This run uses the IHP SG13G2 PDK with a modified .lib file. The gates' delay, capacitance and power values were changed, so the results differ from those of the original IHP SG13G2. The other PDK files (.lef, .gds, wire RC) are unchanged.

### config.mk
export PLATFORM = ihp-sg13g2
export DESIGN_NAME = chase_tp_scheduler
export DESIGN_NICKNAME = d
export VERILOG_FILES = /design/src/rtl/chase_tp_scheduler.sv
export SDC_FILE = /design/constraint.sdc
export NUM_CORES = 1
export LEC_CHECK = 0
export BUFFER_PORTS_ARGS = -buffer_cell sg13g2_buf_2
export CORE_AREA = 20 20 123 106
export DETAILED_ROUTE_END_ITERATION = 12
export DIE_AREA = 0 0 143 126
export LIB_FILES = /design/modified/sg13g2_stdcell_typ_1p20V_25C.lib
export PLACE_DENSITY = 0.86
export SLEW_MARGIN = 30
export SYNTH_ARGS = -nofsm -noshare
export SYNTH_HDL_FRONTEND = slang
export SYNTH_SLANG_ARGS = --single-unit
### constraint.sdc
create_clock -name i_clk -period 2.57 [get_ports i_clk]
set_input_delay 0 -clock i_clk [delete_from_list [all_inputs] [get_ports i_clk]]
set_output_delay 0 -clock i_clk [all_outputs]
set_load 0.02 [all_outputs]
### src/rtl/chase_tp_scheduler.sv
// Chase test-pattern pass sequencer: steps the syndrome switch, tracks the minimum decoder metric.
// o_next_tp / o_done rise two cycles after i_dec_done; no backpressure, events outside their wait state are dropped.
module chase_tp_scheduler #(
   parameter int METRIC_W    = 12,
   parameter int TIMEOUT_CYC = 1023
) (
   input  logic                i_clk,
   input  logic                i_rst_n,
   input  logic                i_start,
   input  logic                i_mode,
   input  logic [1:0]          i_code,
   input  logic                i_syn_valid,
   input  logic                i_dec_done,
   input  logic [METRIC_W-1:0] i_dec_metric_lo,
   input  logic [METRIC_W-1:0] i_dec_metric_hi,
   output logic                o_next_tp,
   output logic [1:0]          o_pass_idx,
   output logic                o_busy,
   output logic                o_done,
   output logic                o_err,
   output logic [1:0]          o_best_idx,
   output logic [METRIC_W-1:0] o_best_metric
);

   localparam int TMR_W = $clog2(TIMEOUT_CYC + 1);
   localparam logic [TMR_W-1:0] TMR_MAX = TMR_W'(TIMEOUT_CYC);

   localparam logic [2:0] S_IDLE     = 3'd0;
   localparam logic [2:0] S_WAIT_SYN = 3'd1;
   localparam logic [2:0] S_WAIT_DEC = 3'd2;
   localparam logic [2:0] S_ISSUE    = 3'd3;
   localparam logic [2:0] S_DONE     = 3'd4;

   logic [2:0]          state_q, state_d;
   logic [1:0]          pass_idx_q, pass_idx_d;
   logic [1:0]          last_idx_q, last_idx_d;
   logic                paired_q, paired_d;
   logic [TMR_W-1:0]    timer_q, timer_d;
   logic                next_tp_q, next_tp_d;
   logic                busy_q, busy_d;
   logic                done_q, done_d;
   logic                err_q, err_d;
   logic [1:0]          best_idx_q, best_idx_d;
   logic [METRIC_W-1:0] best_metric_q, best_metric_d;

   logic [1:0]          lo_idx, hi_idx, cand_idx1, cand_idx2;
   logic [METRIC_W-1:0] cand_m1, cand_m2;

   // lo is folded in before hi so equal metrics keep the lower TP index.
   always_comb begin
      lo_idx    = paired_q ? {pass_idx_q[0], 1'b0} : pass_idx_q;
      hi_idx    = {pass_idx_q[0], 1'b1};
      cand_m1   = best_metric_q;
      cand_idx1 = best_idx_q;
      if (i_dec_metric_lo < best_metric_q) begin
         cand_m1   = i_dec_metric_lo;
         cand_idx1 = lo_idx;
      end
      cand_m2   = cand_m1;
      cand_idx2 = cand_idx1;
      if (paired_q && (i_dec_metric_hi < cand_m1)) begin
         cand_m2   = i_dec_metric_hi;
         cand_idx2 = hi_idx;
      end
   end

   always_comb begin
      state_d       = state_q;
      pass_idx_d    = pass_idx_q;
      last_idx_d    = last_idx_q;
      paired_d      = paired_q;
      timer_d       = timer_q;
      next_tp_d     = 1'b0;
      busy_d        = busy_q;
      done_d        = 1'b0;
      err_d         = err_q;
      best_idx_d    = best_idx_q;
      best_metric_d = best_metric_q;

      case (state_q)
         S_IDLE: begin
            if (i_start) begin
               state_d       = S_WAIT_SYN;
               pass_idx_d    = 2'd0;
               timer_d       = '0;
               err_d         = 1'b0;
               busy_d        = 1'b1;
               best_idx_d    = 2'd0;
               best_metric_d = '1;
               paired_d      = i_mode && (i_code != 2'b10);
               if (!i_mode)               last_idx_d = 2'd0;
               else if (i_code == 2'b10)  last_idx_d = 2'd3;
               else                       last_idx_d = 2'd1;
            end
         end
         S_WAIT_SYN: begin
            if (i_syn_valid) begin
               state_d = S_WAIT_DEC;
               timer_d = '0;
            end else if (timer_q == TMR_MAX) begin
               state_d = S_DONE;
               err_d   = 1'b1;
            end else begin
               timer_d = timer_q + 1'b1;
            end
         end
         S_WAIT_DEC: begin
            if (i_dec_done) begin
               best_metric_d = cand_m2;
               best_idx_d    = cand_idx2;
               timer_d       = '0;
               state_d       = (pass_idx_q == last_idx_q) ? S_DONE : S_ISSUE;
            end else if (timer_q == TMR_MAX) begin
               state_d = S_DONE;
               err_d   = 1'b1;
            end else begin
               timer_d = timer_q + 1'b1;
            end
         end
         S_ISSUE: begin
            next_tp_d  = 1'b1;
            pass_idx_d = pass_idx_q + 2'd1;
            timer_d    = '0;
            state_d    = S_WAIT_SYN;
         end
         S_DONE: begin
            done_d  = 1'b1;
            busy_d  = 1'b0;
            state_d = S_IDLE;
         end
         default: state_d = S_IDLE;
      endcase
   end

   always_ff @(posedge i_clk or negedge i_rst_n) begin
      if (!i_rst_n) begin
         state_q       <= S_IDLE;
         pass_idx_q    <= 2'd0;
         last_idx_q    <= 2'd0;
         paired_q      <= 1'b0;
         timer_q       <= '0;
         next_tp_q     <= 1'b0;
         busy_q        <= 1'b0;
         done_q        <= 1'b0;
         err_q         <= 1'b0;
         best_idx_q    <= 2'd0;
         best_metric_q <= '0;
      end else begin
         state_q       <= state_d;
         pass_idx_q    <= pass_idx_d;
         last_idx_q    <= last_idx_d;
         paired_q      <= paired_d;
         timer_q       <= timer_d;
         next_tp_q     <= next_tp_d;
         busy_q        <= busy_d;
         done_q        <= done_d;
         err_q         <= err_d;
         best_idx_q    <= best_idx_d;
         best_metric_q <= best_metric_d;
      end
   end

   assign o_next_tp     = next_tp_q;
   assign o_pass_idx    = pass_idx_q;
   assign o_busy        = busy_q;
   assign o_done        = done_q;
   assign o_err         = err_q;
   assign o_best_idx    = best_idx_q;
   assign o_best_metric = best_metric_q;

endmodule

### ihp-sg13g2_excerpts/config.mk
# From ihp-sg13g2/config.mk (excerpt)
# A value set with ?= is a default, which the design's own settings replace.
export DONT_USE_CELLS += \
sg13g2_lgcp_1 \
sg13g2_sighold \
sg13g2_slgcp_1 \
sg13g2_dfrbp_2
export MIN_ROUTING_LAYER    ?= Metal2
export MAX_ROUTING_LAYER    ?= Metal5
### ihp-sg13g2_excerpts/tech.lef
# From ihp-sg13g2/lef/sg13g2_tech.lef (excerpt)
LAYER Metal1
  TYPE ROUTING ;
  DIRECTION HORIZONTAL ;
  PITCH 0.42 ;
  WIDTH 0.16 ;
END Metal1
LAYER Metal2
  TYPE ROUTING ;
  DIRECTION VERTICAL ;
  PITCH 0.48 ;
  WIDTH 0.20 ;
END Metal2
LAYER Metal3
  TYPE ROUTING ;
  DIRECTION HORIZONTAL ;
  PITCH 0.42 ;
  WIDTH 0.20 ;
END Metal3
LAYER Metal4
  TYPE ROUTING ;
  DIRECTION VERTICAL ;
  PITCH 0.48 ;
  WIDTH 0.20 ;
END Metal4
LAYER Metal5
  TYPE ROUTING ;
  DIRECTION HORIZONTAL ;
  PITCH 0.42 ;
  WIDTH 0.20 ;
END Metal5
# From ihp-sg13g2/lef/sg13g2_stdcell.lef (excerpt)
SITE CoreSite
  CLASS CORE ;
  SIZE 0.48 BY 3.78 ;
END CoreSite
### ihp-sg13g2_excerpts/setRC.tcl
# From ihp-sg13g2/setRC.tcl (excerpt)
# kohm/um and pF/um, for estimates until the routed wires are extracted.
set_layer_rc -layer Metal2 -resistance 2.53519E-03 -capacitance 1.69121E-04
set_layer_rc -layer Metal3 -resistance 1.54329E-03 -capacitance 1.82832E-04
set_layer_rc -layer Metal4 -resistance 6.31424E-04 -capacitance 1.66454E-04
set_layer_rc -layer Metal5 -resistance 6.84051E-04 -capacitance 8.57431E-05
set_wire_rc -signal -resistance 2.07259E-03 -capacitance 1.73072E-04
set_wire_rc -clock -resistance 2.48603E-03 -capacitance 1.44812E-04
### ihp-sg13g2_excerpts/modified/cells.lib
/* Modified .lib (not the original IHP SG13G2 values) */
/* Excerpt of the modified library that the flow read. Cells: for some kinds of gate, the type with
   the most instances after synthesis (run 1). Some cells of the worst setup path after synthesis
   (run 1) are included. Some of that path's arcs have their delay table, with only the index points
   near the path's slews and loads. Of an arc's conditions, only those that set its delay on the
   path are kept. Further tables are examples, with their first few index points only. Other cells,
   attributes and tables are omitted. */
/* /design/modified/sg13g2_stdcell_typ_1p20V_25C.lib (modified) */
library (sg13g2_stdcell_typ_1p20V_25C) {
  delay_model : table_lookup;
  capacitive_load_unit (1,pf);
  leakage_power_unit : "1pW";
  time_unit : "1ns";
  voltage_unit : "1V";
  nom_voltage : 1.2;
  power_lut_template (POWER_7x7ds1) {
    variable_1 : input_transition_time;
    variable_2 : total_output_net_capacitance;
  }
  lu_table_template (TIMING_DELAY_7x7ds1) {
    variable_1 : input_net_transition;
    variable_2 : total_output_net_capacitance;
  }
  power_lut_template (passive_POWER_7x1ds1) {
    variable_1 : input_transition_time;
  }
  cell (sg13g2_a221oi_1) {
    area : 14.5152;
    cell_leakage_power : 168.906;
    pin (Y) {
      direction : "output";
      function : "!((A1*A2)+(B1*B2)+C1)";
      timing () {
        related_pin : "B2";
        timing_sense : negative_unate;
        timing_type : combinational;
        when : "(A1 * !A2 * B1 * !C1)";
        cell_rise (TIMING_DELAY_7x7ds1) {
          index_1 ("0.0186, 0.0966, 0.174");
          index_2 ("0.001, 0.0234");
          values ( \
            "0.0783553, 0.224037", \
            "0.0994749, 0.246441", \
            "0.114967, 0.265969" \
          );
        }
      }
      internal_power () {
        related_pin : "C1";
        rise_power (POWER_7x7ds1) {
          index_1 ("0.0186, 0.0966, 0.174");
          index_2 ("0.001, 0.0234");
          values ( \
            "0.00497023, 0.00538696", \
            "0.00477914, 0.00506823", \
            "0.00495865, 0.00507484" \
          );
        }
      }
    }
    pin (A1) {
      direction : "input";
      capacitance : 0.00240291;
    }
    pin (A2) {
      direction : "input";
      capacitance : 0.002432;
    }
    pin (B1) {
      direction : "input";
      capacitance : 0.00236887;
    }
    pin (B2) {
      direction : "input";
      capacitance : 0.00244668;
    }
    pin (C1) {
      direction : "input";
      capacitance : 0.00231328;
    }
  }
  cell (sg13g2_and2_1) {
    area : 9.072;
    cell_leakage_power : 138.986;
    pin (X) {
      direction : "output";
      function : "(A*B)";
      timing () {
        related_pin : "A";
        timing_sense : positive_unate;
        timing_type : combinational;
        cell_rise (TIMING_DELAY_7x7ds1) {
          index_1 ("0.0186, 0.0966");
          index_2 ("0.001, 0.0234");
          values ( \
            "0.052375, 0.106715", \
            "0.0778049, 0.132914" \
          );
        }
      }
    }
    pin (A) {
      direction : "input";
      capacitance : 0.00259341;
    }
    pin (B) {
      direction : "input";
      capacitance : 0.00258684;
    }
  }
  cell (sg13g2_buf_1) {
    area : 7.2576;
    cell_leakage_power : 156.65;
    pin (X) {
      direction : "output";
      function : "A";
    }
    pin (A) {
      direction : "input";
      capacitance : 0.00190125;
    }
  }
  cell (sg13g2_buf_8) {
    area : 23.5872;
    pin (X) {
      direction : "output";
      function : "A";
      timing () {
        related_pin : "A";
        timing_sense : positive_unate;
        timing_type : combinational;
        cell_fall (TIMING_DELAY_7x7ds1) {
          index_1 ("0.0186, 0.0966, 0.174");
          index_2 ("0.001, 0.1872, 0.312");
          values ( \
            "0.0586279, 0.119583, 0.152801", \
            "0.0931841, 0.155264, 0.188538", \
            "0.116191, 0.180284, 0.213572" \
          );
        }
      }
    }
    pin (A) {
      direction : "input";
      capacitance : 0.00719526;
    }
  }
  cell (sg13g2_dfrbpq_1) {
    area : 48.9888;
    cell_leakage_power : 357.361;
    pin (Q) {
      direction : "output";
      function : "IQ";
      timing () {
        related_pin : "CLK";
        timing_sense : non_unate;
        timing_type : rising_edge;
        cell_rise (TIMING_DELAY_7x7ds1) {
          index_1 ("0.0186, 0.0966");
          index_2 ("0.0234, 0.039");
          values ( \
            "0.190538, 0.22779", \
            "0.223344, 0.260695" \
          );
        }
      }
    }
    pin (CLK) {
      direction : "input";
      capacitance : 0.00252041;
      internal_power () {
        rise_power (passive_POWER_7x1ds1) {
          index_1 ("0.0186, 0.0966, 0.174");
          values ( \
            "0.00950025, 0.00916803, 0.00919073" \
          );
        }
      }
    }
    pin (D) {
      direction : "input";
      capacitance : 0.00129185;
    }
    pin (RESET_B) {
      direction : "input";
      capacitance : 0.00462886;
    }
    ff (IQ,IQN) {
      clear : "RESET_B'";
      clocked_on : "CLK";
      next_state : "D";
    }
  }
  cell (sg13g2_inv_1) {
    area : 5.4432;
    cell_leakage_power : 90.7246;
    pin (Y) {
      direction : "output";
      function : "!(A)";
      timing () {
        related_pin : "A";
        timing_sense : negative_unate;
        timing_type : combinational;
        cell_rise (TIMING_DELAY_7x7ds1) {
          index_1 ("0.0186, 0.0966, 0.174");
          index_2 ("0.001, 0.0234, 0.039");
          values ( \
            "0.0150122, 0.0619747, 0.09354", \
            "0.0290784, 0.0929867, 0.12581", \
            "0.0361053, 0.117552, 0.154203" \
          );
        }
      }
    }
    pin (A) {
      direction : "input";
      capacitance : 0.00235131;
    }
  }
  cell (sg13g2_mux2_1) {
    area : 18.144;
    cell_leakage_power : 349.801;
    pin (X) {
      direction : "output";
      function : "(!S*A0)+(S*A1)";
      timing () {
        related_pin : "S";
        timing_sense : negative_unate;
        timing_type : combinational;
        when : "(A0 * !A1)";
        cell_rise (TIMING_DELAY_7x7ds1) {
          index_1 ("0.0186, 0.0966");
          index_2 ("0.001, 0.0234, 0.039");
          values ( \
            "0.100539, 0.160779, 0.198784", \
            "0.129511, 0.189842, 0.227858" \
          );
        }
      }
    }
    pin (A0) {
      direction : "input";
      capacitance : 0.00272494;
    }
    pin (A1) {
      direction : "input";
      capacitance : 0.00282692;
    }
    pin (S) {
      direction : "input";
      capacitance : 0.0049493;
    }
  }
  cell (sg13g2_nand2_1) {
    area : 7.2576;
    cell_leakage_power : 81.2456;
    pin (Y) {
      direction : "output";
      function : "!(A*B)";
    }
    pin (A) {
      direction : "input";
      capacitance : 0.00277049;
    }
    pin (B) {
      direction : "input";
      capacitance : 0.002859;
    }
  }
  cell (sg13g2_nand2_2) {
    area : 10.8864;
    pin (Y) {
      direction : "output";
      function : "!(A*B)";
      timing () {
        related_pin : "A";
        timing_sense : negative_unate;
        timing_type : combinational;
        cell_rise (TIMING_DELAY_7x7ds1) {
          index_1 ("0.0186, 0.0966");
          index_2 ("0.001, 0.0468, 0.078");
          values ( \
            "0.0110402, 0.0468143, 0.0702356", \
            "0.0210448, 0.0698501, 0.0940842" \
          );
        }
      }
    }
    pin (A) {
      direction : "input";
      capacitance : 0.00536796;
    }
    pin (B) {
      direction : "input";
      capacitance : 0.0054846;
    }
  }
  cell (sg13g2_nor2_1) {
    area : 7.2576;
    cell_leakage_power : 106.142;
    pin (Y) {
      direction : "output";
      function : "!(A+B)";
    }
    pin (A) {
      direction : "input";
      capacitance : 0.00288865;
    }
    pin (B) {
      direction : "input";
      capacitance : 0.00277311;
    }
  }
  cell (sg13g2_nor2b_2) {
    area : 12.7008;
    pin (Y) {
      direction : "output";
      function : "!(A+!B_N)";
      timing () {
        related_pin : "B_N";
        timing_sense : positive_unate;
        timing_type : combinational;
        cell_rise (TIMING_DELAY_7x7ds1) {
          index_1 ("0.0966, 0.174");
          index_2 ("0.001, 0.0468");
          values ( \
            "0.0711162, 0.153797", \
            "0.0865163, 0.169681" \
          );
        }
      }
    }
    pin (A) {
      direction : "input";
      capacitance : 0.00538807;
    }
    pin (B_N) {
      direction : "input";
      capacitance : 0.00254645;
    }
  }
  cell (sg13g2_o21ai_1) {
    area : 9.072;
    cell_leakage_power : 105.111;
    pin (Y) {
      direction : "output";
      function : "!((A1+A2)*B1)";
      timing () {
        related_pin : "B1";
        timing_sense : negative_unate;
        timing_type : combinational;
        when : "(!A1 * A2)";
        cell_fall (TIMING_DELAY_7x7ds1) {
          index_1 ("0.0186, 0.0966, 0.174");
          index_2 ("0.001, 0.0234, 0.039");
          values ( \
            "0.0228994, 0.0940658, 0.142264", \
            "0.038489, 0.123679, 0.172602", \
            "0.0467674, 0.148994, 0.201236" \
          );
        }
      }
      internal_power () {
        related_pin : "B1";
        rise_power (POWER_7x7ds1) {
          index_1 ("0.0186, 0.0966");
          index_2 ("0.001, 0.0234");
          values ( \
            "0.00169162, 0.0022046", \
            "0.00153842, 0.00196884" \
          );
        }
      }
    }
    pin (A1) {
      direction : "input";
      capacitance : 0.00313554;
    }
    pin (A2) {
      direction : "input";
      capacitance : 0.00310676;
    }
    pin (B1) {
      direction : "input";
      capacitance : 0.00298496;
    }
  }
  cell (sg13g2_or2_1) {
    area : 9.072;
    cell_leakage_power : 167.747;
    pin (X) {
      direction : "output";
      function : "(A+B)";
      timing () {
        related_pin : "A";
        timing_sense : positive_unate;
        timing_type : combinational;
        cell_rise (TIMING_DELAY_7x7ds1) {
          index_1 ("0.0186, 0.0966, 0.174");
          index_2 ("0.001, 0.0234, 0.039");
          values ( \
            "0.0315654, 0.068511, 0.0928334", \
            "0.052377, 0.0896157, 0.113968", \
            "0.0657983, 0.103524, 0.127853" \
          );
        }
      }
    }
    pin (A) {
      direction : "input";
      capacitance : 0.00185156;
    }
    pin (B) {
      direction : "input";
      capacitance : 0.00172284;
    }
  }
  cell (sg13g2_xnor2_1) {
    area : 14.5152;
    cell_leakage_power : 255.145;
    pin (Y) {
      direction : "output";
      function : "!(A^B)";
      timing () {
        related_pin : "A";
        timing_sense : non_unate;
        timing_type : combinational;
        cell_rise (TIMING_DELAY_7x7ds1) {
          index_1 ("0.0186, 0.0966");
          index_2 ("0.001, 0.0234, 0.039");
          values ( \
            "0.0293739, 0.100664, 0.149227", \
            "0.0442464, 0.118035, 0.166795" \
          );
        }
      }
    }
    pin (A) {
      direction : "input";
      capacitance : 0.00393525;
    }
    pin (B) {
      direction : "input";
      capacitance : 0.00356182;
    }
  }
}
(results with the modified .lib)
-- Use of the excerpt's cells after synthesis (run 1)
- instances and area (library cell ; count ; area of all instances (µm²)):
    dfrbpq_1 ; 36 ; 1763.6
    o21ai_1 ; 36 ; 326.6
    inv_1 ; 33 ; 179.6
    nand2_1 ; 28 ; 203.2
    nor2_1 ; 21 ; 152.4
    a221oi_1 ; 19 ; 275.8
    and2_1 ; 16 ; 145.2
    mux2_1 ; 15 ; 272.2
    buf_1 ; 9 ; 65.3
    xnor2_1 ; 4 ; 58.1
    or2_1 ; 3 ; 27.2
    buf_8 ; 2 ; 47.2
    nor2b_2 ; 1 ; 12.7
    nand2_2 ; 1 ; 10.9
    other types (14) ; 98 ; 986.6
    total ; 322 ; 4526.5

-- Slew, load and delay along the worst setup path after synthesis (run 1)
OpenSTA, ideal clock, no wires.
- path kind: register to register
- clock arrival at the launching flip-flop: 0.0000 ns
- arc by arc (library cell ; timing arc ; transitions ; slew at the input (ns) ; output load (pF) ; arc delay (ns)):
    dfrbpq_1 ; CLK -> Q ; rise -> rise ; 0.0000 ; 0.0337 ; 0.2074
    nor2b_2 ; B_N -> Y ; rise -> rise ; 0.1243 ; 0.0056 ; 0.0850
    a221oi_1 ; B1 -> Y ; rise -> fall ; 0.0268 ; 0.0024 ; 0.0401
    a221oi_1 ; B1 -> Y ; fall -> rise ; 0.0531 ; 0.0022 ; 0.0859
    nand3b_1 ; A_N -> Y ; rise -> rise ; 0.0713 ; 0.0025 ; 0.0442
    a22oi_1 ; A1 -> Y ; rise -> fall ; 0.0194 ; 0.0071 ; 0.0516
    buf_8 ; A -> X ; fall -> fall ; 0.0507 ; 0.0316 ; 0.0829
    buf_8 ; A -> X ; fall -> fall ; 0.0264 ; 0.0363 ; 0.0736
    mux2_1 ; S -> X ; fall -> rise ; 0.0272 ; 0.0031 ; 0.1093
    o21ai_1 ; B1 -> Y ; rise -> fall ; 0.0278 ; 0.0021 ; 0.0282
    a21o_1 ; B1 -> X ; fall -> fall ; 0.0248 ; 0.0024 ; 0.0706
    a221oi_1 ; B2 -> Y ; fall -> rise ; 0.0189 ; 0.0031 ; 0.0919
    o21ai_1 ; B1 -> Y ; rise -> fall ; 0.0789 ; 0.0109 ; 0.0711
    nand2_2 ; A -> Y ; fall -> rise ; 0.0617 ; 0.0165 ; 0.0311
    mux2_1 ; S -> X ; rise -> fall ; 0.0296 ; 0.0022 ; 0.1278
    a21o_1 ; A2 -> X ; fall -> fall ; 0.0289 ; 0.0013 ; 0.0770
- data arrival time: 1.2779 ns
- required time: 2.4698 ns
- slack: 1.1919 ns

(results with the modified .lib)
==> results.tsv, run 1 <==
stage	metric	value	unit
synthesis	synth_comb_area_leader	simple AND/OR/NAND/NOR gates	
setup_path	arrival	2.12	ns
synthesis	synth_top_area_cell	dfrbpq_1	
synthesis	yosys-top-cells-area	dfrbpq_1 (39%), o21ai_1 (7.2%), a221oi_1 (6.1%)	
timing	slew_headroom	0.912	
timing	fin_skew	0.00614	ns
global_route	first_global_vias	2518	
synthesis	synth_compound_area_frac	0.217	
route	wl_metal2	4780	um
setup_path	setup.worst_path.end_class	flip-flop	
synthesis	yosysUniqueCellTypes	28	
synthesis	synth_mux_area_frac	0.0601	
clock_network	path_clk_slew	0.04	ns
setup_path	critPathTopFamily	compound AO/OA/AOI/OAI gates	
final_layout	n_antenna_cell	0	
final_layout	fin_util	0.636	
route	drc	0	
timing	hold_viol	0	
floorplanning	ioPinCount	52	
floorplanning	die_h	126	um
route	wl_per_cell	22.5	um
route	vias	2463	
floorplanning	die-area	0.0180	mm2
synthesis	synth_common_cells	dfrbpq_1 (36), o21ai_1 (36), inv_1 (33), nand2_1 (28), nor2_1 (21)	
timing	min_period	2.02	ns
route	via_per_inst	5.99	
clock_network	clkSinkCount	36	
setup_path	worstPathRequired	2.67	ns
setup_path	cp_slowest_cell	buf_1	
clock_network	htreeDepth	3	
synthesis	ys_ff_latch	36	
setup_path	cp_max_fo	7	
synthesis	synth_cells	322	
route	ant_nets	0	
final_layout	finalNetCount	441	
place	portBuffers	51	
synthesis	synth_warnings	1	
route	drt-pass1-iter-count	4	
power	peakVddDrop	4180	uV
timing	drv_fanout	0	
place	place.gp.congestion	0.511	
route	wl	9240	um
clock_network	clockBufferDepth	2	
timing	setup_viol	0	
timing	fmax	495	MHz
power	leakage	205	nW
timing	worst_slew_pin_slew	0.220	ns
timing	setup_tns	0	ns
outcome	status	finished clean	
timing	period_share	0.786	
floorplanning	tapCellCount	0	
setup_path	start_kind	flip-flop	
route	wl_metal4	294	um
synthesis	synth-simple-area-share	0.243	
final_layout	areaGrowthSynthToFinish	20.0	%
floorplanning	initial_core_util	0.530	
timing	slew_viol_final	0	
clock_network	clockRootBuffer	buf_4	
floorplanning	fp-row-count	22	
global_route	grt_max_degree	9	
synthesis	syn_area_per_cell	14.1	um2
route	drt-initial-drc-count	139	
global_route	grt_antenna_before_repair	0	
timing	rsz0062_at_grt	false	
final_layout	nFillCells	470	
synthesis	synth-xor-area-share	0.0192	
global_route	grt_overflow	0	
setup_path	path_common_cell	buf_1	
final_layout	final-seq-area	0.00176	mm2
synthesis	post-synth-top-area-fraction	0.390	
synthesis	synth_nets	354	
clock_network	cts_buffers	9	
setup_path	crit_buf_inv	4	
synthesis	synth.yosys.seq_area_share	0.390	
power	power_density	366	mW/mm2
clock_network	clk_latency	0.20	ns
setup_path	cp_cell_sequence	inv_1 -> nor2_1 -> nor4_1 -> a21oi_1 -> a22oi_1 -> buf_1 -> mux2_1 -> a221oi_1 -> a21o_1 -> a221oi_1 -> o21ai_1 -> nand2_2 -> buf_1 -> buf_1 -> mux2_1 -> a21o_1	
place	dpl.hpwl	7220	um
setup_path	max_stage_delay	0.23	ns
final_layout	multi_input_area	0.00244	mm2
run	maxCapViolCount	0	
synthesis	syn_area	0.00453	mm2
route	dr_wl_metal3	4170	um
final_layout	drive_gt1_frac	0.151	
global_route	track_usage	0.0723	
clock_network	tritoncts	built	
floorplanning	design.core.area	0.00854	mm2
synthesis	synth_flop_cell	dfrbpq_1	
global_route	grt_pass1_wl	15000	um
setup_path	worstSetupPathType	flip-flop to flip-flop	
worst_hold_path	hold_path_class	input port to flip-flop	
floorplanning	die_x	143	um
==> layout make-up <==
| class | instances | area share |
|---|---|---|
| Multi-Input combinational cell | 240 | 0.450 |
| Sequential cell | 36 | 0.325 |
| Timing Repair Buffer | 89 | 0.164 |
| Clock buffer | 9 | 0.0241 |
| Inverter | 33 | 0.0331 |
| Clock inverter | 4 | 0.00401 |
==> placed cells by master (no fill, tap or decap), drive strengths merged <==
cell and count:
a21o 6, nand2 29, nand3b 3, nand4 3
inv 37, buf 81, xor2 2, and3 3
nand2b 13, dfrbpq 36, and2 16, nor2b 17
dlygate4sd3 17, or3 1, or2 3, nor3 11
nor2 21, o21ai 36, a221oi 19, nor4 1
xnor2 4, a21oi 19, nand3 6, mux2 15
a22oi 12
==> tightest hold or removal path, cell delays in order <==
cell and delay, ns:
buf_2 0.07, o21ai_1 0.03, and2_1 0.07, o21ai_1 0.04
==> sequential cells by signal, indices dropped and copies added, names as in the netlist <==
register,cells
paired_q,1
state_q,3
o_pass_idx,2
o_next_tp,1
last_idx_q,2
o_best_idx,2
o_busy,1
o_err,1
timer_q,10
o_best_metric,12
o_done,1
==> metrics by stage <==
stage / total power (W) / hold slack, ns / instance area [um2] / instances / setup WS [ns]
2_1_floorplan: 0.00152 / 0.0769 / 4530 / 322 / 1.19
3_3_place_gp: 0.00172 / 0.140 / 5000 / 381 / 0.687
3_5_place_dp: 0.00174 / 0.140 / 5000 / 381 / 0.580
4_1_cts: 0.00200 / 0.00327 / 5410 / 410 / 0.573
5_1_grt: 0.00213 / 0.0449 / 5430 / 411 / 0.399
6_report: 0.00199 / 0.0489 / 5430 / 411 / 0.551
==> routing by layer <==
layer   global-route usage  up-vias  part of all wire
Metal4                   0        0             0.032
Metal3               0.117       57              0.45
Metal1                   -     1328                 -
Metal2               0.179     1078              0.52
Metal5                   0        -                 0
==> cells by family after synthesis <==
group,after synthesis
multiplexers,15
buffers and inverters,46
flip-flops,36
AO/OA/AOI/OAI,92
XOR/XNOR,6
AND/OR/NAND/NOR,127
==> path summary, 6_finish.rpt <==
kind | depth (start not counted) | from | slack (ns) | to
hold reg to reg | 2 | o_busy | 0.23 | o_busy
hold / removal | 4 | i_dec_metric_lo[11] | 0.05 | o_best_metric[11]
min in group asynchronous | 2 | i_rst_n | 0.34 | o_err
setup / recovery | 16 | o_best_metric[9] | 0.55 | o_best_metric[3]
max in group asynchronous | 4 | i_rst_n | 1.80 | o_best_idx[1]
setup reg to reg | 16 | o_best_metric[9] | 0.55 | o_best_metric[3]
==> repair_timing <==
item	in CTS	in global routing
setup buffers	0	0
gates resized for setup	0	0
hold buffers	16	1
endpoints found under the hold margin	15	1
==> report_power, final <==
part | total, W | internal (W) | switching [W]
logic | 0.000814 | 0.000379 | 0.000435
clock network | 0.000234 | 0.000114 | 0.000120
registers | 0.000942 | 0.000834 | 0.000108
total | 0.00199 | 0.00133 | 0.000663
No activity file was read; power rests on OpenSTA's default activity.
==> run 2, diff against run 1 <==
- ABC_AREA: unset -> 1
- CORE_AREA: 20 20 123 106 -> 20 20 125 107
- DIE_AREA: 0 0 143 126 -> 0 0 145 127
- clock period: 2.57 -> 1.9 ns (I/O delays scaled with it)
(results with the modified .lib)
==> run 2 against run 1 <==
- clock skew is 0.0021 ns lower
- fmax is 21% higher
- total power is 48% higher
- non-clock buffer count is 6 lower
- area after synthesis is 4.4% higher
- register-to-register slack worse by 0.31 ns
- sequential power is 35% higher
- flip-flop and latch count stayed put
- final cell count is 17% higher
- cell area is 3.0% higher
- critical path depth is 19 higher
- via count is 9.4% higher
- critical path type unchanged
==> results.tsv, run 2 <==
stage	metric	value	unit	change
floorplanning	ioPinCount	52		unchanged
route	dr_wl_metal3	4300	um	+3.1%
synthesis	syn_area	0.00473	mm2	+4.4%
route	via_per_inst	5.59		-6.7%
place	dpl.hpwl	7930	um	+9.9%
timing	drv_fanout	0		unchanged
timing	setup_tns	0	ns	unchanged
power	power	0.00295	W	+48%
floorplanning	initial_core_util	0.543		+0.0132
global_route	track_usage	0.0749		+0.00254
final_layout	nFillCells	452		-3.8%
final_layout	final_common_cell	nand2_1		
timing	hold_viol	0		unchanged
timing	rsz0062_at_grt	false		
floorplanning	fp-row-count	22		unchanged
worst_hold_path	hold_path_class	input port to flip-flop		
synthesis	synth-xor-area-share	0.0276		+0.00840
setup_path	worstSetupPathType	flip-flop to flip-flop		
setup_path	arrival	1.77	ns	-0.35 ns
timing	fin_ws	0.236	ns	-0.315 ns
clock_network	htreeDepth	3		unchanged
timing	slew_viol_final	0		unchanged
timing	worst_slew_pin_slew	0.242	ns	+0.0221 ns
global_route	grt_overflow	0		unchanged
floorplanning	die_x	145	um	+1.4%
clock_network	cts_buffers	9		unchanged
route	wl_metal4	459	um	+56%
timing	fmax	601	MHz	+21%
route	drt-pass1-iter-count	4		unchanged
synthesis	synth.most_common_cell	nand2_1		
final_layout	areaGrowthSynthToFinish	18.3	%	
place	place.gp.congestion	0.534		+4.5%
global_route	grt_antenna_before_repair	0		unchanged
floorplanning	design.core.area	0.00870	mm2	+1.9%
synthesis	syn_area_per_cell	12.0	um2	-15%
timing	fin_skew	0.00408	ns	-0.00205 ns
global_route	first_global_vias	2683		+6.6%
power	peakVddDrop	6970	uV	+67%
setup_path	cp_slowest_cell	buf_1		
route	drc	0		unchanged
timing	period_share	0.876		+0.0900
timing	slew_headroom	0.904		-0.00881
clock_network	postCtsSetupBuffers	0		unchanged
final_layout	drive_gt1_frac	0.183		+0.0317
setup_path	path_common_cell	nand2_1		
synthesis	synth-simple-area-share	0.409		+0.166
global_route	grt_max_degree	9		unchanged
clock_network	tritoncts	built		
timing	setup_viol	0		unchanged
route	wl_per_cell	20.4	um	-9.3%
route	vias	2694		+9.4%
final_layout	largest_register_ffs	12		unchanged
outcome	status	finished clean		
setup_path	cp_max_fo	8		+1
final_layout	n_antenna_cell	0		unchanged
timing	min_period	1.66	ns	-0.355 ns
route	wl_metal2	5030	um	+5.4%
setup_path	worstPathRequired	2.00	ns	-0.67 ns
setup_path	max_stage_delay	0.19	ns	-0.04 ns
final_layout	layout_common_cells	nand2_1 (100), inv_1 (68), buf_2 (51), dfrbpq_1 (36), o21ai_1 (30)		
synthesis	synth_cells	395		+23%
clock_network	clk_latency	0.19	ns	about the same
final_layout	finalNetCount	512		+16%
synthesis	synth_warnings	1		unchanged
route	ant_nets	0		unchanged
synthesis	synth_flop_cell	dfrbpq_1		
synthesis	synth_top_area_cell	dfrbpq_1		
synthesis	synth_nets	427		+21%
clock_network	clockBufferDepth	2		unchanged
clock_network	path_clk_slew	0.04	ns	about the same
synthesis	synth_compound_area_frac	0.0863		-0.130
route	wl	9820	um	+6.4%
place	portBuffers	51		unchanged
setup_path	start_kind	flip-flop		
power	leakage	210	nW	+2.5%
route	drt-initial-drc-count	147		+5.8%
clock_network	clockRootBuffer	buf_4		
run	maxCapViolCount	0		unchanged
synthesis	ys_ff_latch	36		unchanged
synthesis	yosys-top-cells-area	dfrbpq_1 (37%), nand2_1 (15%), inv_1 (7.4%)		
clock_network	clkSinkCount	36		unchanged
floorplanning	die-area	0.0184	mm2	+2.2%
synthesis	post-synth-top-area-fraction	0.373		-0.0165
synthesis	synth_comb_area_leader	simple AND/OR/NAND/NOR gates		
synthesis	yosysUniqueCellTypes	25		-11%
power	power_density	527	mW/mm2	+44%
floorplanning	tapCellCount	0		unchanged
final_layout	fin_util	0.643		+0.00710
synthesis	synth.yosys.seq_area_share	0.373		-0.0165
global_route	grt_pass1_wl	15800	um	+5.4%
synthesis	synth_mux_area_frac	0		-0.0601
setup_path	setup.worst_path.end_class	flip-flop		
synthesis	synth_common_cells	nand2_1 (100), inv_1 (64), dfrbpq_1 (36), o21ai_1 (30), nor2b_1 (28)		
place	place_ws	0.270	ns	-0.310 ns
floorplanning	die_h	127	um	+0.79%
-- run 2: cell count changes after synthesis, moves of 10 or more --
cell,before,now
and2_1,16,1
nand2_2,1,23
a221oi_1,19,0
inv_1,33,64
a21oi_1,19,9
mux2_1,15,0
nand3_1,6,21
nand2_1,28,100
nor2b_1,16,28
-- run 2: metal layers --
layer | up-vias | GRT usage | share of wire
Metal5 | - | 0 | 0.0037
Metal4 | 2 | 0.00286 | 0.047
Metal3 | 82 | 0.114 | 0.44
Metal2 | 1183 | 0.195 | 0.51
Metal1 | 1427 | - | -
-- run 2: cell families (layout without fill, tap and decap cells) --
| kind of cell | after synthesis | after routing |
|---|---|---|
| DFF | 36 | 36 |
| buffers and inverters | 76 | 163 |
| and+or+nand+nor | 230 | 230 |
| AOI/OAI and AO/OA | 44 | 44 |
| xor gates and xnor gates | 9 | 9 |
-- run 2: cell type report --
cell class | count | area, um2 | area share
inverter | 67 | 374 | 0.0668
sequential | 36 | 1760 | 0.315
timing repair buffer | 83 | 831 | 0.149
clock inverter | 4 | 21.8 | 0.00389
multi-input combinational | 283 | 2470 | 0.442
clock buffer | 9 | 131 | 0.0234
-- run 2: worst paths after layout --
| kind | slack (ns) | end | depth (start not counted) | from |
|---|---|---|---|---|
| min in group asynchronous | 0.33 | timer_q[0] | 2 | i_rst_n |
| max in group asynchronous | 1.16 | o_best_metric[3] | 4 | i_rst_n |
| max reg2reg | 0.24 | o_best_idx[0] | 35 | o_best_metric[1] |
| min reg2reg | 0.22 | o_best_idx[1] | 2 | o_best_idx[1] |
| max | 0.24 | o_best_idx[0] | 35 | o_best_metric[1] |
| min | 0.008 | o_best_metric[5] | 5 | i_dec_metric_hi[5] |
-- run 2: timing repair --
action	CTS	global route
hold buffers	15	0
resized for setup	0	0
hold endpoints to repair	15	0
-- run 2: through the flow --
step           cell area (um2)  hold WS, ns  instances
2_1_floorplan             4730       0.0701        395
3_3_place_gp              5200        0.138        454
3_5_place_dp              5200        0.144        454
4_1_cts                   5590     0.000119        482
5_1_grt                   5590      0.00104        482
6_report                  5590      0.00819        482
-- run 2: critical path, delay by kind of cell, from the launching register on --
kind / cells / cell delay (ns)
DFF: 1 / 0.18
buffers and inverters: 4 / 0.45
and+or+nand+nor: 31 / 0.98
-- run 2: where the power goes --
group	internal, W	total (W)	switching [W]
combinational	0.000501	0.00136	0.000860
clock	0.000154	0.000319	0.000165
sequential	0.00115	0.00127	0.000116
==> run 3, diff against run 2 <==
- PLACE_DENSITY: 0.86 -> 0.78
(results with the modified .lib)
==> run 3 against run 2 <==
- flip-flop and latch count is the same
- via count decreased by 1.7%
- final cell count is 0.62% higher
- critical path depth fell by 8
- clock power barely moved
- worst setup slack better by 0.069 ns
- global-route usage about the same
- wire length is essentially flat
- sequential share of layout area shrank 0.28 points
- critical path type unchanged
- largest cell class unchanged
- largest power group unchanged
==> results.tsv, run 3 (synthesis gave the netlist of run 2 again) <==
stage	metric	value	unit	change
outcome	status	finished clean		
timing	hold_viol	0		unchanged
final_layout	n_antenna_cell	0		unchanged
power	power_density	522	mW/mm2	-0.98%
setup_path	reg2reg_slack	0.31	ns	+0.07 ns
final_layout	nFillCells	476		+5.3%
floorplanning	design.core.area	0.00870	mm2	unchanged
setup_path	r2r_end	o_best_metric[6]		
place	place_ws	0.356	ns	+0.0857 ns
place	dp.cells	454		unchanged
timing	setup_tns	0	ns	unchanged
clock_network	clk_latency	0.20	ns	about the same
floorplanning	die_h	127	um	unchanged
timing	min_period	1.59	ns	-0.0689 ns
setup_path	setup.worst_path.end_class	flip-flop		
global_route	grt_overflow	0		unchanged
place	place.gp.congestion	0.517		-3.2%
route	ant_nets	0		unchanged
timing	drv_fanout	0		unchanged
setup_path	r2r_cells	27		-23%
final_layout	layout_common_cells	nand2_1 (100), inv_1 (68), buf_2 (52), dfrbpq_1 (36), o21ai_1 (30)		
final_layout	multi_input_area	0.00247	mm2	unchanged
floorplanning	initial_core_util	0.543		unchanged
timing	period_share	0.839		-0.0362
timing	fin_ws	0.305	ns	+0.0689 ns
global_route	grtUsagemetal2	0.190		-0.00468
route	drc	0		unchanged
final_layout	final_common_cell	nand2_1		
timing	slew_viol_final	0		unchanged
global_route	track_usage	0.0752		+0.000329
timing	worst_slew_pin_slew	0.234	ns	-0.00791 ns
global_route	grt_use_metal4	0		-0.00286
timing	rsz0062_at_grt	false		
setup_path	max_stage_delay	0.21	ns	+0.02 ns
route	vias	2648		-1.7%
setup_path	arrival	1.70	ns	-0.07 ns
clock_network	clkSinkCount	36		unchanged
route	drt-initial-drc-count	117		-20%
route	drt-pass1-iter-count	4		unchanged
worst_hold_path	holdPathStages	7		+2
setup_path	cp_slowest_cell	dfrbpq_1		
place	dpl.hpwl	7730	um	-2.6%
final_layout	finalNetCount	515		+0.59%
timing	setup_viol	0		unchanged
global_route	grt_antenna_before_repair	0		unchanged
worst_hold_path	whs_endpoint	o_best_metric[11]		
route	wl	9830	um	about the same
floorplanning	die_x	145	um	unchanged
global_route	first_global_vias	2742		+2.2%
floorplanning	ioPinCount	52		unchanged
setup_path	critPathTopFamily	simple AND/OR/NAND/NOR gates		
place	place_area	0.00520	mm2	about the same
global_route	grt_pass1_wl	15900	um	+0.50%
global_route	top_usage_layer	Metal2		
setup_path	worstPathRequired	2.00	ns	about the same
final_layout	final_area	0.00564	mm2	+0.91%
setup_path	crit_buf_inv	3		-1
floorplanning	fp-row-count	22		unchanged
global_route	grt_max_degree	9		unchanged
place	portBuffers	51		unchanged
final_layout	drive_gt1_frac	0.184		+0.000933
run	maxCapViolCount	0		unchanged
final_layout	largest_register_ffs	12		unchanged
timing	slew_headroom	0.907		+0.00315
timing	fin_skew	0.00646	ns	+0.00237 ns
clock_network	clockBufferDepth	2		unchanged
clock_network	htreeDepth	3		unchanged
clock_network	path_clk_slew	0.04	ns	about the same
route	wl_per_cell	20.3	um	-0.61%
power	power	0.00294	W	about the same
global_route	grt_use_metal3	0.120		+0.00659
worst_hold_path	hold_path_class	input port to flip-flop		
final_layout	final-seq-area	0.00176	mm2	unchanged
clock_network	clockRootBuffer	buf_4		
setup_path	r2r-start	o_best_metric[2]		
power	leakage	204	nW	-2.6%
timing	fmax	627	MHz	+4.3%
floorplanning	die-area	0.0184	mm2	unchanged
worst_hold_path	hp-start	i_dec_metric_lo[11]		
setup_path	cp_max_fo	8		unchanged
clock_network	cts_buffers	9		unchanged
setup_path	start_kind	flip-flop		
setup_path	worstSetupPathType	flip-flop to flip-flop		
final_layout	areaGrowthSynthToFinish	19.4	%	
power	peakVddDrop	6550	uV	-6.0%
final_layout	final_cell_count_no_fill	485		+0.62%
route	via_per_inst	5.46		-2.3%
setup_path	path_common_cell	nand2_2		
clock_network	postCtsSetupBuffers	0		unchanged
clock_network	tritoncts	built		
floorplanning	tapCellCount	0		unchanged
## run 3: cell count changes in the layout (fill, tap and decap cells not counted), sizes merged
cell         previous run  this run
dlygate4sd3            15        18
## run 3: where the power goes
group | internal [W] | switching, W
clock network | 0.000154 | 0.000163
logic | 0.000501 | 0.000848
registers | 0.00115 | 0.000127
total | 0.00181 | 0.00114
## run 3: per-stage QoR
step / hold slack, ns / utilization
2_1_floorplan: 0.0701 / -
3_3_place_gp: 0.140 / 0.597
3_5_place_dp: 0.143 / 0.597
4_1_cts: 0.00299 / 0.649
5_1_grt: 0.00156 / 0.649
6_report: 0.0108 / 0.649
## run 3: worst reg2reg max path, stage delays in order, from the launching register on
cell and delay [ns]:
dfrbpq_1 0.21, inv_4 0.04, nand2_2 0.02, nand2_2 0.03
nor2_2 0.03, nand2_2 0.02, nand2_2 0.01, nand2_2 0.02
nand2_2 0.01, nand2_2 0.02, nand2_2 0.02, nand2_2 0.02
nand2_2 0.02, nand2_2 0.02, nand2_2 0.03, nand2_2 0.06
buf_1 0.13, o21ai_1 0.15, o21ai_1 0.08, nor4_1 0.10
nand2_1 0.04, nand2_1 0.02, nand2_2 0.05, nand3_1 0.07
buf_2 0.15, nand2_1 0.03, nor2b_1 0.04, nor2b_1 0.03
## run 3: how the worst max path moves through the flow
stage | depth (start not counted) | slack, ns | to | start
finish | 27 | 0.31 | o_best_metric[6] | o_best_metric[2]
global route | 34 | 0.14 | o_best_metric[4] | o_best_metric[2]
CTS | 27 | 0.34 | o_best_metric[9] | o_best_metric[2]
detailed placement | 27 | 0.36 | o_best_metric[6] | o_best_metric[2]
global placement | 27 | 0.38 | o_best_metric[8] | o_best_metric[2]
floorplan | 32 | 0.66 | o_best_metric[8] | o_best_metric[2]
## run 3: cell type report
type | count | area share
Clock buffer | 9 | 0.0231
Clock inverter | 4 | 0.00386
Inverter | 67 | 0.0662
Multi-Input combinational cell | 283 | 0.438
Sequential cell | 36 | 0.312
Timing Repair Buffer | 86 | 0.156
## run 3: per-layer routing
layer | share of wire | vias up | wire (um)
Metal3 | 0.45 | 57 | 4370
Metal2 | 0.53 | 1159 | 5240
Metal5 | 0 | - | 0
Metal4 | 0.022 | 0 | 212
Metal1 | - | 1432 | -
## run 3: repair_timing
item	in CTS	in global routing
resized for setup	0	0
hold buffers	18	0
endpoints found under the hold margin	18	0
